`src/rtl/decoder_share_arbiter.sv`:
```
// decoder_share_arbiter
//   Round-robin arbiter/sequencer that time-shares one combinational decoder
//   among NREQ requesters. A winner's code is registered onto dec_in. It is held
//   for SETTLE cycles, and then dec_out is captured. The result is returned to
//   the requester over a valid/ready response channel, tagged with its index.
//
// Ports
//   clock, reset           rising-edge clock, asynchronous active-high reset
//   req_valid[NREQ]        per-requester request (held until req_ready seen)
//   req_code[NREQ*CODE_W]  packed request codes, requester i at [i*CODE_W +: CODE_W]
//   req_ready[NREQ]        one-hot accept, combinational, only while idle
//   dec_in[CODE_W]         registered drive to the shared decoder input
//   dec_out[OUT_W]         shared decoder result
//   rsp_valid/rsp_ready    response handshake
//   rsp_id, rsp_data       served requester index and captured decoder result
//   busy                   high whenever a transaction is in progress
//
// Optional feature (macro DECODER_SHARE_ARBITER_STATS_EN)
//   Adds grant_cnt[NREQ*16], one saturating 16-bit grant counter per requester.
module decoder_share_arbiter #(
    parameter int NREQ   = 4,
    parameter int CODE_W = 7,
    parameter int OUT_W  = 16,
    parameter int SETTLE = 2,
    localparam int ID_W  = (NREQ > 1) ? $clog2(NREQ) : 1
) (
    input  logic                   clock,
    input  logic                   reset,
    input  logic [NREQ-1:0]        req_valid,
    input  logic [NREQ*CODE_W-1:0] req_code,
    output logic [NREQ-1:0]        req_ready,
    output logic [CODE_W-1:0]      dec_in,
    input  logic [OUT_W-1:0]       dec_out,
    output logic                   rsp_valid,
    output logic [ID_W-1:0]        rsp_id,
    output logic [OUT_W-1:0]       rsp_data,
    input  logic                   rsp_ready,
    output logic                   busy
`ifdef DECODER_SHARE_ARBITER_STATS_EN
    ,
    output logic [NREQ*16-1:0]     grant_cnt
`endif
);

    localparam int CNT_W = (SETTLE > 1) ? $clog2(SETTLE) : 1;

    typedef enum logic [1:0] {
        S_IDLE,
        S_SETTLE,
        S_RESP
    } state_t;

    state_t            state_q, state_d;
    logic [ID_W-1:0]   rr_ptr_q, rr_ptr_d;
    logic [CNT_W-1:0]  cnt_q, cnt_d;
    logic [CODE_W-1:0] dec_in_q, dec_in_d;
    logic              rsp_valid_q, rsp_valid_d;
    logic [ID_W-1:0]   rsp_id_q, rsp_id_d;
    logic [OUT_W-1:0]  rsp_data_q, rsp_data_d;

    logic              found;
    logic [ID_W-1:0]   win;
    logic [ID_W:0]     probe;
    logic              grant_fire;

    // Rotating priority search: probe indices rr_ptr, rr_ptr+1, ... modulo
    // NREQ. One extra bit in probe keeps the sum from overflowing before the wrap.
    always_comb begin
        found = 1'b0;
        win   = '0;
        probe = '0;
        for (int j = 0; j < NREQ; j++) begin
            probe = {1'b0, rr_ptr_q} + (ID_W+1)'(j);
            if (probe >= (ID_W+1)'(NREQ)) begin
                probe = probe - (ID_W+1)'(NREQ);
            end
            if (!found && req_valid[probe[ID_W-1:0]]) begin
                found = 1'b1;
                win   = probe[ID_W-1:0];
            end
        end
    end

    assign grant_fire = (state_q == S_IDLE) && found;

    // Gate the accept with reset so that nothing is granted while reset is asserted.
    assign req_ready = (grant_fire && !reset) ? (NREQ'(1) << win) : '0;

    always_comb begin
        state_d     = state_q;
        rr_ptr_d    = rr_ptr_q;
        cnt_d       = cnt_q;
        dec_in_d    = dec_in_q;
        rsp_valid_d = rsp_valid_q;
        rsp_id_d    = rsp_id_q;
        rsp_data_d  = rsp_data_q;
        case (state_q)
            S_IDLE: begin
                if (found) begin
                    dec_in_d = req_code[win*CODE_W +: CODE_W];
                    rsp_id_d = win;
                    cnt_d    = CNT_W'(SETTLE - 1);
                    rr_ptr_d = (win == ID_W'(NREQ - 1)) ? '0 : win + ID_W'(1);
                    state_d  = S_SETTLE;
                end
            end
            S_SETTLE: begin
                if (cnt_q != '0) begin
                    cnt_d = cnt_q - CNT_W'(1);
                end else begin
                    rsp_data_d  = dec_out;
                    rsp_valid_d = 1'b1;
                    state_d     = S_RESP;
                end
            end
            S_RESP: begin
                if (rsp_valid_q && rsp_ready) begin
                    rsp_valid_d = 1'b0;
                    state_d     = S_IDLE;
                end
            end
            default: begin
                state_d     = S_IDLE;
                rsp_valid_d = 1'b0;
            end
        endcase
    end

    always_ff @(posedge clock or posedge reset) begin
        if (reset) begin
            state_q     <= S_IDLE;
            rr_ptr_q    <= '0;
            cnt_q       <= '0;
            dec_in_q    <= '0;
            rsp_valid_q <= 1'b0;
            rsp_id_q    <= '0;
            rsp_data_q  <= '0;
        end else begin
            state_q     <= state_d;
            rr_ptr_q    <= rr_ptr_d;
            cnt_q       <= cnt_d;
            dec_in_q    <= dec_in_d;
            rsp_valid_q <= rsp_valid_d;
            rsp_id_q    <= rsp_id_d;
            rsp_data_q  <= rsp_data_d;
        end
    end

    assign dec_in    = dec_in_q;
    assign rsp_valid = rsp_valid_q;
    assign rsp_id    = rsp_id_q;
    assign rsp_data  = rsp_data_q;
    assign busy      = (state_q != S_IDLE);

`ifdef DECODER_SHARE_ARBITER_STATS_EN
    logic [NREQ*16-1:0] grant_cnt_q, grant_cnt_d;

    // Saturating per-requester grant counters.
    always_comb begin
        grant_cnt_d = grant_cnt_q;
        if (grant_fire && (grant_cnt_q[win*16 +: 16] != 16'hFFFF)) begin
            grant_cnt_d[win*16 +: 16] = grant_cnt_q[win*16 +: 16] + 16'd1;
        end
    end

    always_ff @(posedge clock or posedge reset) begin
        if (reset) begin
            grant_cnt_q <= '0;
        end else begin
            grant_cnt_q <= grant_cnt_d;
        end
    end

    assign grant_cnt = grant_cnt_q;
`endif

endmodule

```
`config.mk`:
```
export PLATFORM = ihp-sg13g2
export DESIGN_NAME = decoder_share_arbiter
export DESIGN_NICKNAME = d
export VERILOG_FILES = /design/src/rtl/decoder_share_arbiter.sv
export SDC_FILE = /design/constraint.sdc
export NUM_CORES = 1
export LEC_CHECK = 0
export ABC_AREA = 1
export ABC_CLOCK_PERIOD_IN_PS = 2200
export BUFFER_PORTS_ARGS = -buffer_cell sg13g2_buf_2
export CAP_MARGIN = 20
export CORE_ASPECT_RATIO = 1.75
export CORE_MARGIN = 30
export CORE_UTILIZATION = 40
export DETAILED_ROUTE_END_ITERATION = 7
export GPL_TIMING_DRIVEN = 0
export PLACE_DENSITY = 0.71
export SETUP_SLACK_MARGIN = 0.3
export SYNTH_ARGS = -nofsm -noshare
export SYNTH_HDL_FRONTEND = slang
export SYNTH_SLANG_ARGS = --single-unit
export TNS_END_PERCENT = 30
```
`constraint.sdc`:
```
create_clock -name clock -period 2.2 [get_ports clock]
set_input_delay 0.22 -clock clock [delete_from_list [all_inputs] [get_ports clock]]
set_output_delay 0.22 -clock clock [all_outputs]
set_load 0.01 [all_outputs]
```
# == After elaboration in Yosys (flattened, before gate mapping) ==
# Cells that the tools add are included.
# W data, S select, Z words.
# classes
n_addsub,9
n_mul,1
div,0
n_lt_le_gt_ge,8
n_eq_ne,6
shift,2
n_mux,32
n_bitwise,2
n_reduce_logical,18
# ops
operator,count
$shiftx A28 B6 Y7,1
$mux W2,12
$lt A2 B3 Y1 const B,4
$mux W1,12
$ge A3 B3 Y1 const B,3
$bmux W1 S2,4
$sub A2 B1 Y2 const B,4
$add A2 B2 Y3 const B,2
$logic_and A1 B1 Y1,6
$ne A2 B2 Y1 const B,3
$pmux W2 S3,1
$reduce_and A2 Y1,3
$reduce_and A3 Y1,2
$mul A2 B3 Y5 const B,1
$eq A2 B2 Y1 const B,2
$logic_not A1 Y1,4
$mux W4,1
$reduce_bool A2 Y1,2
$shl A1 B2 Y4 const A,1
$add A2 B1 Y3 const B,1
$ge A2 B3 Y1 const B,1
$pmux W1 S3,1
$add A2 B1 Y2 const B,1
$eq A2 B1 Y1 const B,1
4 further kinds,5
# word_totals
reg_bits,31
latch_bits,0
mem_bits_rw,0
rom_bits,0
input_bits,51
out_inout_bits,31
wordCells,85
mem_count,0

# == Depth between registers and ports, before layout ==
# Gate-level depths: netlist of run 1.
# depth
depth_word,17
depth_mapped,13
mapped_depth_nobuf,13

# == Worst setup path before layout of run 1 ==
# OpenSTA, ideal clock, no wires.
# synth_timing
path_type,input to output
start,in reset
end,out req_ready[2]
t_arrival_ps,1094
t_required_ps,1980
slack_ps,886
stages,3
path_buffers,0
path_cell_list,inv_1 -> nand2_1 -> nor3_1
# synth_via
elab_chain_cells,3
# synth_rtl
element,line,rtl
start: declaration,28,"input logic reset,"
$logic_not A1 Y1 (no line),-,
$logic_and A1 B1 Y1,87,assign req_ready = (grant_fire && !reset) ? (NREQ'(1) << win) : '0;
$mux W4,87,
end: declaration,31,"output logic [NREQ-1:0] req_ready,"
# Every way passes these cells.

# == Worst setup path in the final report of run 1 ==
# layout_timing
start,reg rr_ptr_q[0]
end,out req_ready[3]
# layout_via
elab_chain_cells,17
elab_cells_between_ends,41
cone_classes,add/sub: 7; order compare: 4; shift: 1; mux: 21; reduce/logical: 8
# layout_rtl
element,line,rtl
start: declaration,54,"logic [ID_W-1:0] rr_ptr_q, rr_ptr_d;"
start signal: assignment,140,rr_ptr_q <= rr_ptr_d;
"parallel branches: the longest is 16 deep, another holds $add A2 B1 Y3",-,
$mux W4 (*),87,
# Mark *: on every way between the ends. The select of a mux whose other input is x is not followed.

==> qor.csv, run 1 <==
metric;value;unit
outcome;complete, no violations;
maxSlewViolCount;0;
wl_per_cell;26.9;µm
crit_buf_inv;5;
criticalPathCategory;flip-flop to output port;
drtIter0Drc;70;
metal4_usage;0;%
hold_viol;0;
max_freq;554;MHz
fp.dieW;128;µm
grt_antenna_before_repair;0;
layout_commonest_cell;buf_2;
critPathCaptureType;output port;
reg2reg_depth;14;
syn_area_per_cell;15.0;µm²
yosysWarnings;1;
num_io_pins;82;
cts_max_level;3;
grt_usage;5.30;%
worst_pin_slew;298;ps
die-area;0.0228;mm²
hold_class;input port to flip-flop;
ys_seq_area_share;47.3;%
grt_pass1_vias;1798;
hold_end;rsp_data[10]$_DFFE_PP0P_;
hpwl;7.56;mm
drtPass1Iterations;4;
maxCapViolCount;0;
clock_path_buffers;2;
finalNetCount;379;
worstHoldStart;dec_out[10];
areaGrowthSynthToFinish;33.8;%
postSynthCellCount;214;
clk_pin_slew;40;ps
cp_data_required_time;1980;ps
reg2reg_setup_slack;570;ps
die_h;179;µm
cts.sinks;31;
routed_wl;8.80;mm
slew-limit-headroom;88.1;%
synth_flop_cell;dfrbpq_1;
insertion_delay;210;ps
drc;0;
finClkSkew;3.96;ps
cts_root_buffer;buf_4;
grt_pass1_wl;12.5;mm
cts_made_buffers;9;
place_congestion;0.568;
rsz0062_at_grt;no;
globalRoutemetal3Util;7.49;%
core;0.00787;mm²
core.rowCount;31;
synth.distinct_cells;24;
tap_cells;0;
min_period_over_period;82.1;%
vias_per_cell;5.49;
final_cell_mix;buf_2 (83), nand2_1 (50), nor2_1 (31);
final.setup.tns;0;ps
r2r_end;dec_in[3]$_DFFE_PP0P_;
ant_nets;0;
grt_max_degree;9;
critPathTopFamily;simple AND/OR/NAND/NOR gates;
vias;1795;
path_max_fanout;8;
r2r-start;rr_ptr_q[0]$_DFFE_PP0P_;
antenna_cells;0;
syn_nets;265;
drive_gt1_share;34.3;%
min_path_cells;2;
start_util;40.8;%
cp_slowest_stage_delay;230;ps
gr-total-overflow;0;
crit_chain;buf_16 > buf_4 > xnor2_1 > nor2_2 > nor2_1 > nand3_1 > nor2b_2 > buf_2 > nor2_2 > inv_1 > nor2_1 > buf_2;
cts_tree;done;
cp_data_arrival_time;1590;ps
ys_seq_elements;31;
setup_viol;0;
fanout_violations;0;
grt_util_metal2;14.5;%
postCtsHoldBufs;0;
startpoint_type;flip-flop;
placement.io_buffers;81;
netlist_area;0.00321;mm²
critPathSlowestCell;dfrbpq_2;
grt_busiest_layer;Metal2;
post-route-min-period;1810;ps
## registers in the layout (all words and copies together), names as in the netlist
register   count
rsp_valid      1
state_q        2
rsp_data      16
dec_in         7
cnt_q          1
rr_ptr_q       2
rsp_id         2
## through the flow
step                      instances  setup WS, ps  hold slack (ps)  cell area, µm²  utilization (%)
after floorplan                 214           886              282            3210                -
after global placement          295           519              295            3950             50.1
after detailed placement        309           326              295            4050             51.4
after CTS                       322           270              195            4210             53.5
after global routing            327           303              186            4300             54.6
final                           327           395              202            4300             54.6
## worst max path at each step
stage	endpoint	start	slack [ps]	cells after the start
2_1_floorplan	req_ready[2]	reset	890	3
3_3_place_gp	req_ready[2]	reset	520	5
3_5_place_dp	req_ready[2]	rr_ptr_q[0]$_DFFE_PP0P_	330	11
4_1_cts	req_ready[1]	rr_ptr_q[0]$_DFFE_PP0P_	270	14
5_1_grt	req_ready[3]	rr_ptr_q[0]$_DFFE_PP0P_	300	12
6_report	req_ready[3]	rr_ptr_q[0]$_DFFE_PP0P_	390	12
## final cells by class
| class | count | area (µm²) |
|---|---|---|
| fill | 479 | 3580 |
| timing repair buffer | 103 | 929 |
| multi-input combinational | 159 | 1500 |
| inverter | 17 | 94.3 |
| sequential | 31 | 1520 |
| buffer | 7 | 112 |
| clock buffer | 9 | 131 |
| clock inverter | 1 | 5.44 |
## per-layer routing
metal / share of wire, % / up-vias / wire length [µm]
Metal5: 0 / - / 0
Metal4: 2.6 / 0 / 229
Metal3: 41 / 34 / 3580
Metal2: 57 / 813 / 4990
Metal1: - / 948 / -
## synth_stat cells (2+ instances only)
cell | instances | area (µm²)
a21oi_1 | 6 | 54.4
dfrbpq_1 | 31 | 1520
nand2_2 | 2 | 21.8
buf_1 | 4 | 29.0
o21ai_1 | 6 | 54.4
nand3_1 | 26 | 236
inv_1 | 16 | 87.1
a21oi_2 | 4 | 58.1
nand2_1 | 51 | 370
nor2b_1 | 7 | 63.5
mux2_1 | 16 | 290
nor2_1 | 33 | 240
## timing repair
| action | 4_1_cts | 5_1_grt |
|---|---|---|
| setup buffers | 3 | 5 |
| pin swaps | 1 | 2 |
| cloned | 0 | 0 |
| endpoints found under the setup margin | 5 | 4 |
| gates resized for setup | 3 | 10 |
| hold endpoints to repair | 0 | 0 |
## logic make-up (layout without fill, tap and decap cells)
family	count (synthesis)	after routing	share of synthesized area [%]
AO/OA/AOI/OAI	17	17	5.59
XOR/XNOR	2	2	0.904
buffers and inverters	24	137	6.44
flip-flops	31	31	47.3
multiplexers	16	16	9.04
AND/OR/NAND/NOR	124	124	30.7
Power of run 1 is not shown: default switching activity piles up to over one toggle a cycle in this logic, so the estimate is an artifact.
==> run 2, diff against run 1 <==
--- a/config.mk
+++ b/config.mk
@@ -6,7 +6,7 @@
 export NUM_CORES = 1
 export LEC_CHECK = 0
 export ABC_AREA = 1
-export ABC_CLOCK_PERIOD_IN_PS = 2200
+export ABC_CLOCK_PERIOD_IN_PS = 1400
 export BUFFER_PORTS_ARGS = -buffer_cell sg13g2_buf_2
 export CAP_MARGIN = 20
 export CORE_ASPECT_RATIO = 1.75
@@ -14,7 +14,7 @@
 export CORE_UTILIZATION = 40
 export DETAILED_ROUTE_END_ITERATION = 7
 export GPL_TIMING_DRIVEN = 0
-export PLACE_DENSITY = 0.71
+export PLACE_DENSITY = 0.74
 export SETUP_SLACK_MARGIN = 0.3
 export SYNTH_ARGS = -nofsm -noshare
 export SYNTH_HDL_FRONTEND = slang
==> constraint.sdc (replaced) <==
create_clock -name clock -period 1.4 [get_ports clock]
set_input_delay 0.14 -clock clock [delete_from_list [all_inputs] [get_ports clock]]
set_output_delay 0.14 -clock clock [all_outputs]
set_load 0.01 [all_outputs]
==> qor.csv, run 2 (synthesis gave the netlist of run 1 again) <==
metric;value;unit;change
grt_pass1_vias;1800;;was 1798
crit_chain;buf_16 > buf_16 > xor2_1 > nor2_2 > nor2_2 > nand3_1 > nor2b_2 > buf_8 > buf_16 > nor3_2 > buf_2;;was buf_16 > buf_4 > xnor2_1 > nor2_2 > nor2_1 > nand3_1 > nor2b_2 > buf_2 > nor2_2 > inv_1 > nor2_1 > buf_2
wl_per_cell;27.7;µm;was 26.9 µm
critPathCaptureType;output port;;unchanged
grt_antenna_before_repair;0;;unchanged
place_congestion;0.552;;was 0.568
outcome;complete, but fails checks;;was complete, no violations
vias_per_cell;5.29;;was 5.49
crit_start;rr_ptr_q[0]$_DFFE_PP0P_;;unchanged
cts_made_buffers;9;;unchanged
fin_ws;-169;ps;was 395 ps
path_max_fanout;8;;unchanged
cp_slowest_stage_delay;220;ps;was 230 ps
crit_top_cell;buf_16;;
drc;0;;unchanged
routed_wl;9.61;mm;was 8.80 mm
cts_max_level;3;;unchanged
antenna_cells;0;;unchanged
fanout_violations;0;;unchanged
finClkSkew;6.04;ps;was 3.96 ps
critPathSlowestCell;dfrbpq_2;;unchanged
worst_pin_slew;235;ps;was 298 ps
num-fill-cells;436;;was 479
start_util;40.8;%;unchanged
wl_metal3;3.33;mm;was 3.58 mm
drive_gt1_share;45.0;%;was 34.3%
clock_path_buffers;2;;unchanged
grt_usage;5.61;%;was 5.30%
fp.dieW;128;µm;unchanged
cp_data_arrival_time;1430;ps;was 1590 ps
core.rowCount;31;;unchanged
post-route-min-period;1570;ps;
ant_nets;0;;unchanged
tap_cells;0;;unchanged
largest_register_ffs;16;;unchanged
drtPass1Iterations;4;;unchanged
die_h;179;µm;unchanged
criticalPathCategory;flip-flop to output port;;unchanged
cp_data_required_time;1260;ps;was 1980 ps
insertion_delay;220;ps;was 210 ps
setup_viol;13;;was 0
areaGrowthSynthToFinish;48.2;%;was 33.8%
violations;setup timing;;
maxSlewViolCount;0;;unchanged
worstHoldStart;dec_out[8];;was dec_out[10]
rsz0062_at_grt;yes;;was no
wl_metal2;5.79;mm;was 4.99 mm
drtIter0Drc;127;;was 70
gr-total-overflow;0;;unchanged
r2r-start;rr_ptr_q[0]$_DFFE_PP0P_;;unchanged
startpoint_type;flip-flop;;unchanged
min_period_over_period;112;%;
slew-limit-headroom;90.6;%;was 88.1%
core;0.00787;mm²;unchanged
clk_pin_slew;40;ps;about the same
final_cell_mix;buf_2 (85), nand2_1 (33), dfrbpq_1 (30);;was buf_2 (83), nand2_1 (50), nor2_1 (31)
grt_max_degree;9;;unchanged
max_freq;637;MHz;
maxCapViolCount;0;;unchanged
die-area;0.0228;mm²;unchanged
cts_root_buffer;buf_4;;unchanged
critPathTopFamily;simple AND/OR/NAND/NOR gates;;unchanged
cts.sinks;31;;unchanged
timing.hold.ws;119;ps;was 202 ps
final.setup.tns;-1340;ps;was 0 ps
cts_tree;done;;unchanged
layout_commonest_cell;buf_2;;unchanged
num_io_pins;82;;unchanged
grt_pass1_wl;13.3;mm;was 12.5 mm
hold_class;input port to flip-flop;;unchanged
hpwl;7.56;mm;about the same
finalNetCount;393;;was 379
hold_viol;0;;unchanged
crit_buf_inv;5;;unchanged
placement.io_buffers;81;;unchanged
routed-wl-metal4;490;µm;was 229 µm
vias;1836;;was 1795
-- run 2: changes by cell type in the layout (fill, tap and decap cells not counted), sizes merged --
cell,change
buf,+20
-- run 2: worst paths after layout --
kind | to | slack [ps] | cells past startpoint
worst max-delay path | req_ready[2] | -170 | 11
worst min-delay path | rsp_data[8]$_DFFE_PP0P_ | 120 | 2
worst max register to register | dec_in[4]$_DFFE_PP0P_ | -120 | 15
worst min register to register | rsp_id[0]$_DFFE_PP0P_ | 310 | 1
max in group asynchronous | rsp_data[12]$_DFFE_PP0P_ | 570 | 5
min in group asynchronous | state_q[1]$_DFFE_PP0P_ | 260 | 3
-- run 2: per-stage QoR --
step	area, µm²	cells	worst slack (ps)	utilization, %
6_report	4760	347	-169	60.5
5_1_grt	4760	347	-292	60.5
4_1_cts	4550	340	-172	57.8
3_5_place_dp	4050	309	-366	51.4
3_3_place_gp	3950	295	-110	50.1
2_1_floorplan	3210	214	176	-
-- run 2: worst reg2reg max path: cells and delay by family, from the launching register on --
kind            cells  stage delay, ps
xor+xnor            1             140
compound gates      1              60
flops               1             220
buf+inv             5             450
simple gates        8             530
-- run 2: layout make-up --
class                   count  area [µm²]  area share, %
clock buffers              15         174           3.66
inverters                  17        98.0           2.06
multi-input cells         159        1610           33.9
clock inverters             1        5.44          0.114
flip-flops and latches     31        1520           31.9
plain buffers               7         122           2.55
repair buffers            117        1230           25.8
-- run 2: layer usage --
layer / vias up / global-route usage (%) / share of wire [%]
Metal5: - / 0 / 0
Metal2: 796 / 16.6 / 60
Metal4: 0 / 0.329 / 5.1
Metal3: 55 / 6.73 / 35
Metal1: 985 / - / -
-- run 2: repair_timing --
action | in CTS | in global routing
pin swaps | 8 | 12
setup buffers | 15 | 7
resized for setup | 40 | 33
setup endpoints to repair | 27 | 23
hold buffers | 0 | 0
Power of run 2 is left out for the same reason.
==> run 3, diff against run 2 <==
--- a/config.mk
+++ b/config.mk
@@ -11,10 +11,9 @@
 export CAP_MARGIN = 20
 export CORE_ASPECT_RATIO = 1.75
 export CORE_MARGIN = 30
-export CORE_UTILIZATION = 40
+export CORE_UTILIZATION = 45
 export DETAILED_ROUTE_END_ITERATION = 7
-export GPL_TIMING_DRIVEN = 0
-export PLACE_DENSITY = 0.74
+export PLACE_DENSITY = 0.81
 export SETUP_SLACK_MARGIN = 0.3
 export SYNTH_ARGS = -nofsm -noshare
 export SYNTH_HDL_FRONTEND = slang
==> qor.csv, run 3 (synthesis gave the netlist of run 1 again) <==
metric;value;unit;change
outcome;complete, but fails checks;;unchanged
violations;setup timing;;unchanged
fp.dieW;124;µm;was 128 µm
path_max_fanout;8;;unchanged
insertion_delay;220;ps;about the same
largest_register_ffs;16;;unchanged
finalNetCount;399;;was 393
antenna_cells;0;;unchanged
areaGrowthSynthToFinish;43.6;%;was 48.2%
core.rowCount;29;;was 31
die-area;0.0213;mm²;was 0.0228 mm²
vias_per_cell;5.39;;was 5.29
hold_class;input port to flip-flop;;unchanged
drtIter0Drc;134;;was 127
crit_buf_inv;4;;was 5
grt_pass1_vias;1789;;was 1800
cts_made_buffers;9;;unchanged
final_util;66.4;%;was 60.5%
startpoint_type;flip-flop;;unchanged
layout_commonest_cell;buf_2;;unchanged
die_h;172;µm;was 179 µm
rsz0062_at_grt;yes;;unchanged
drc;0;;unchanged
grt_pass1_wl;13.6;mm;was 13.3 mm
worstHoldStart;dec_out[10];;was dec_out[8]
cts.sinks;31;;unchanged
num-fill-cells;354;;was 436
worst_pin_slew;219;ps;was 235 ps
final.setup.tns;-1250;ps;was -1340 ps
fanout_violations;0;;unchanged
min_path_cells;2;;unchanged
routed-wl-metal4;537;µm;was 490 µm
slew-limit-headroom;91.3;%;was 90.6%
crit_start;rr_ptr_q[0]$_DFFE_PP0P_;;unchanged
cts_tree;done;;unchanged
ant_nets;0;;unchanged
criticalPathCategory;flip-flop to output port;;unchanged
fin_ws;-182;ps;was -169 ps
maxCapViolCount;0;;unchanged
clk_pin_slew;40;ps;about the same
critPathTopFamily;simple AND/OR/NAND/NOR gates;;unchanged
routed_wl;9.65;mm;was 9.61 mm
critPathSlowestCell;dfrbpq_2;;unchanged
gr-total-overflow;0;;unchanged
wl_metal3;3.45;mm;was 3.33 mm
cp_data_required_time;1260;ps;about the same
tap_cells;0;;unchanged
crit_top_cell;nor2_2;;was buf_16
grt_antenna_before_repair;0;;unchanged
cp_data_arrival_time;1440;ps;was 1430 ps
core;0.00695;mm²;was 0.00787 mm²
cts_root_buffer;buf_4;;unchanged
final_cell_mix;buf_2 (91), buf_1 (38), nand2_1 (37);;was buf_2 (85), nand2_1 (33), dfrbpq_1 (30)
grt_max_degree;9;;unchanged
setup_viol;11;;was 13
cts_max_level;3;;unchanged
hold_viol;0;;unchanged
reg2reg_setup_slack;-140;ps;was -120 ps
placement.io_buffers;81;;unchanged
postCtsHoldBufs;0;;unchanged
maxSlewViolCount;0;;unchanged
vias;1904;;was 1836
r2r_end;dec_in[3]$_DFFE_PP0P_;;was dec_in[4]$_DFFE_PP0P_
wl_metal2;5.66;mm;was 5.79 mm
reg2reg_depth;16;;was 15
min_period_over_period;113;%;was 112%
wl_per_cell;27.3;µm;was 27.7 µm
clock_path_buffers;2;;unchanged
critPathCaptureType;output port;;unchanged
hold_end;rsp_data[10]$_DFFE_PP0P_;;was rsp_data[8]$_DFFE_PP0P_
place_congestion;0.548;;was 0.552
start_util;46.2;%;was 40.8%
drtPass1Iterations;4;;unchanged
r2r-start;rr_ptr_q[0]$_DFFE_PP0P_;;unchanged
post-route-min-period;1580;ps;was 1570 ps
num_io_pins;82;;unchanged
grt_usage;6.13;%;was 5.61%
max_freq;632;MHz;was 637 MHz
hpwl;7.48;mm;was 7.56 mm
finClkSkew;6.14;ps;was 6.04 ps
drive_gt1_share;41.6;%;was 45.0%
cp_slowest_stage_delay;230;ps;was 220 ps
crit_chain;buf_8 > xor2_1 > nor2_2 > nor2_2 > nand3_1 > nor2b_2 > buf_2 > nor2_2 > inv_2 > nor2_2 > buf_2;;was buf_16 > buf_16 > xor2_1 > nor2_2 > nor2_2 > nand3_1 > nor2b_2 > buf_8 > buf_16 > nor3_2 > buf_2
==> run 3: cell count changes in the layout (fill, tap and decap cells not counted), sizes merged <==
cell / before / now
buf: 139 / 145
==> run 3: metrics by stage <==
step                      hold WS, ps  area (µm²)  setup slack, ps  cells
final                             114        4610             -182    353
after global routing             89.0        4610             -301    353
after CTS                         105        4520            -91.7    350
after global placement            299        4040             26.3    313
after detailed placement          301        4040            -38.8    313
after floorplan                   271        3210              176    214
==> run 3: worst max path at each step <==
stage                            endpoint  slack [ps]  depth (start not counted)
floorplan           dec_in[5]$_DFFE_PP0P_         180                         10
global placement    dec_in[3]$_DFFE_PP0P_          30                         10
detailed placement  dec_in[6]$_DFFE_PP0P_         -40                         14
CTS                          req_ready[2]         -90                         13
global route                 req_ready[3]        -300                         13
finish                       req_ready[3]        -180                         11
==> run 3: what timing repair did <==
item | 4_1_cts | 5_1_grt
endpoints found under the setup margin | 15 | 22
resized for setup | 37 | 16
gates cloned | 0 | 0
pin swaps | 18 | 10
setup buffers | 21 | 3
==> run 3: layout make-up <==
| class | instances | area (µm²) | area share, % |
|---|---|---|---|
| clock buffers | 15 | 174 | 3.78 |
| inverters | 17 | 105 | 2.28 |
| repair buffers | 130 | 1210 | 26.3 |
| flip-flops and latches | 31 | 1520 | 33.0 |
| multi-input cells | 159 | 1590 | 34.5 |
| clock inverters | 1 | 5.44 | 0.118 |
==> run 3: routing by layer <==
layer	part of all wire (%)	global-route usage (%)
Metal5	0	0
Metal4	5.6	0
Metal3	36	7.42
Metal2	59	18.7
Power of run 3 is left out for the same reason.
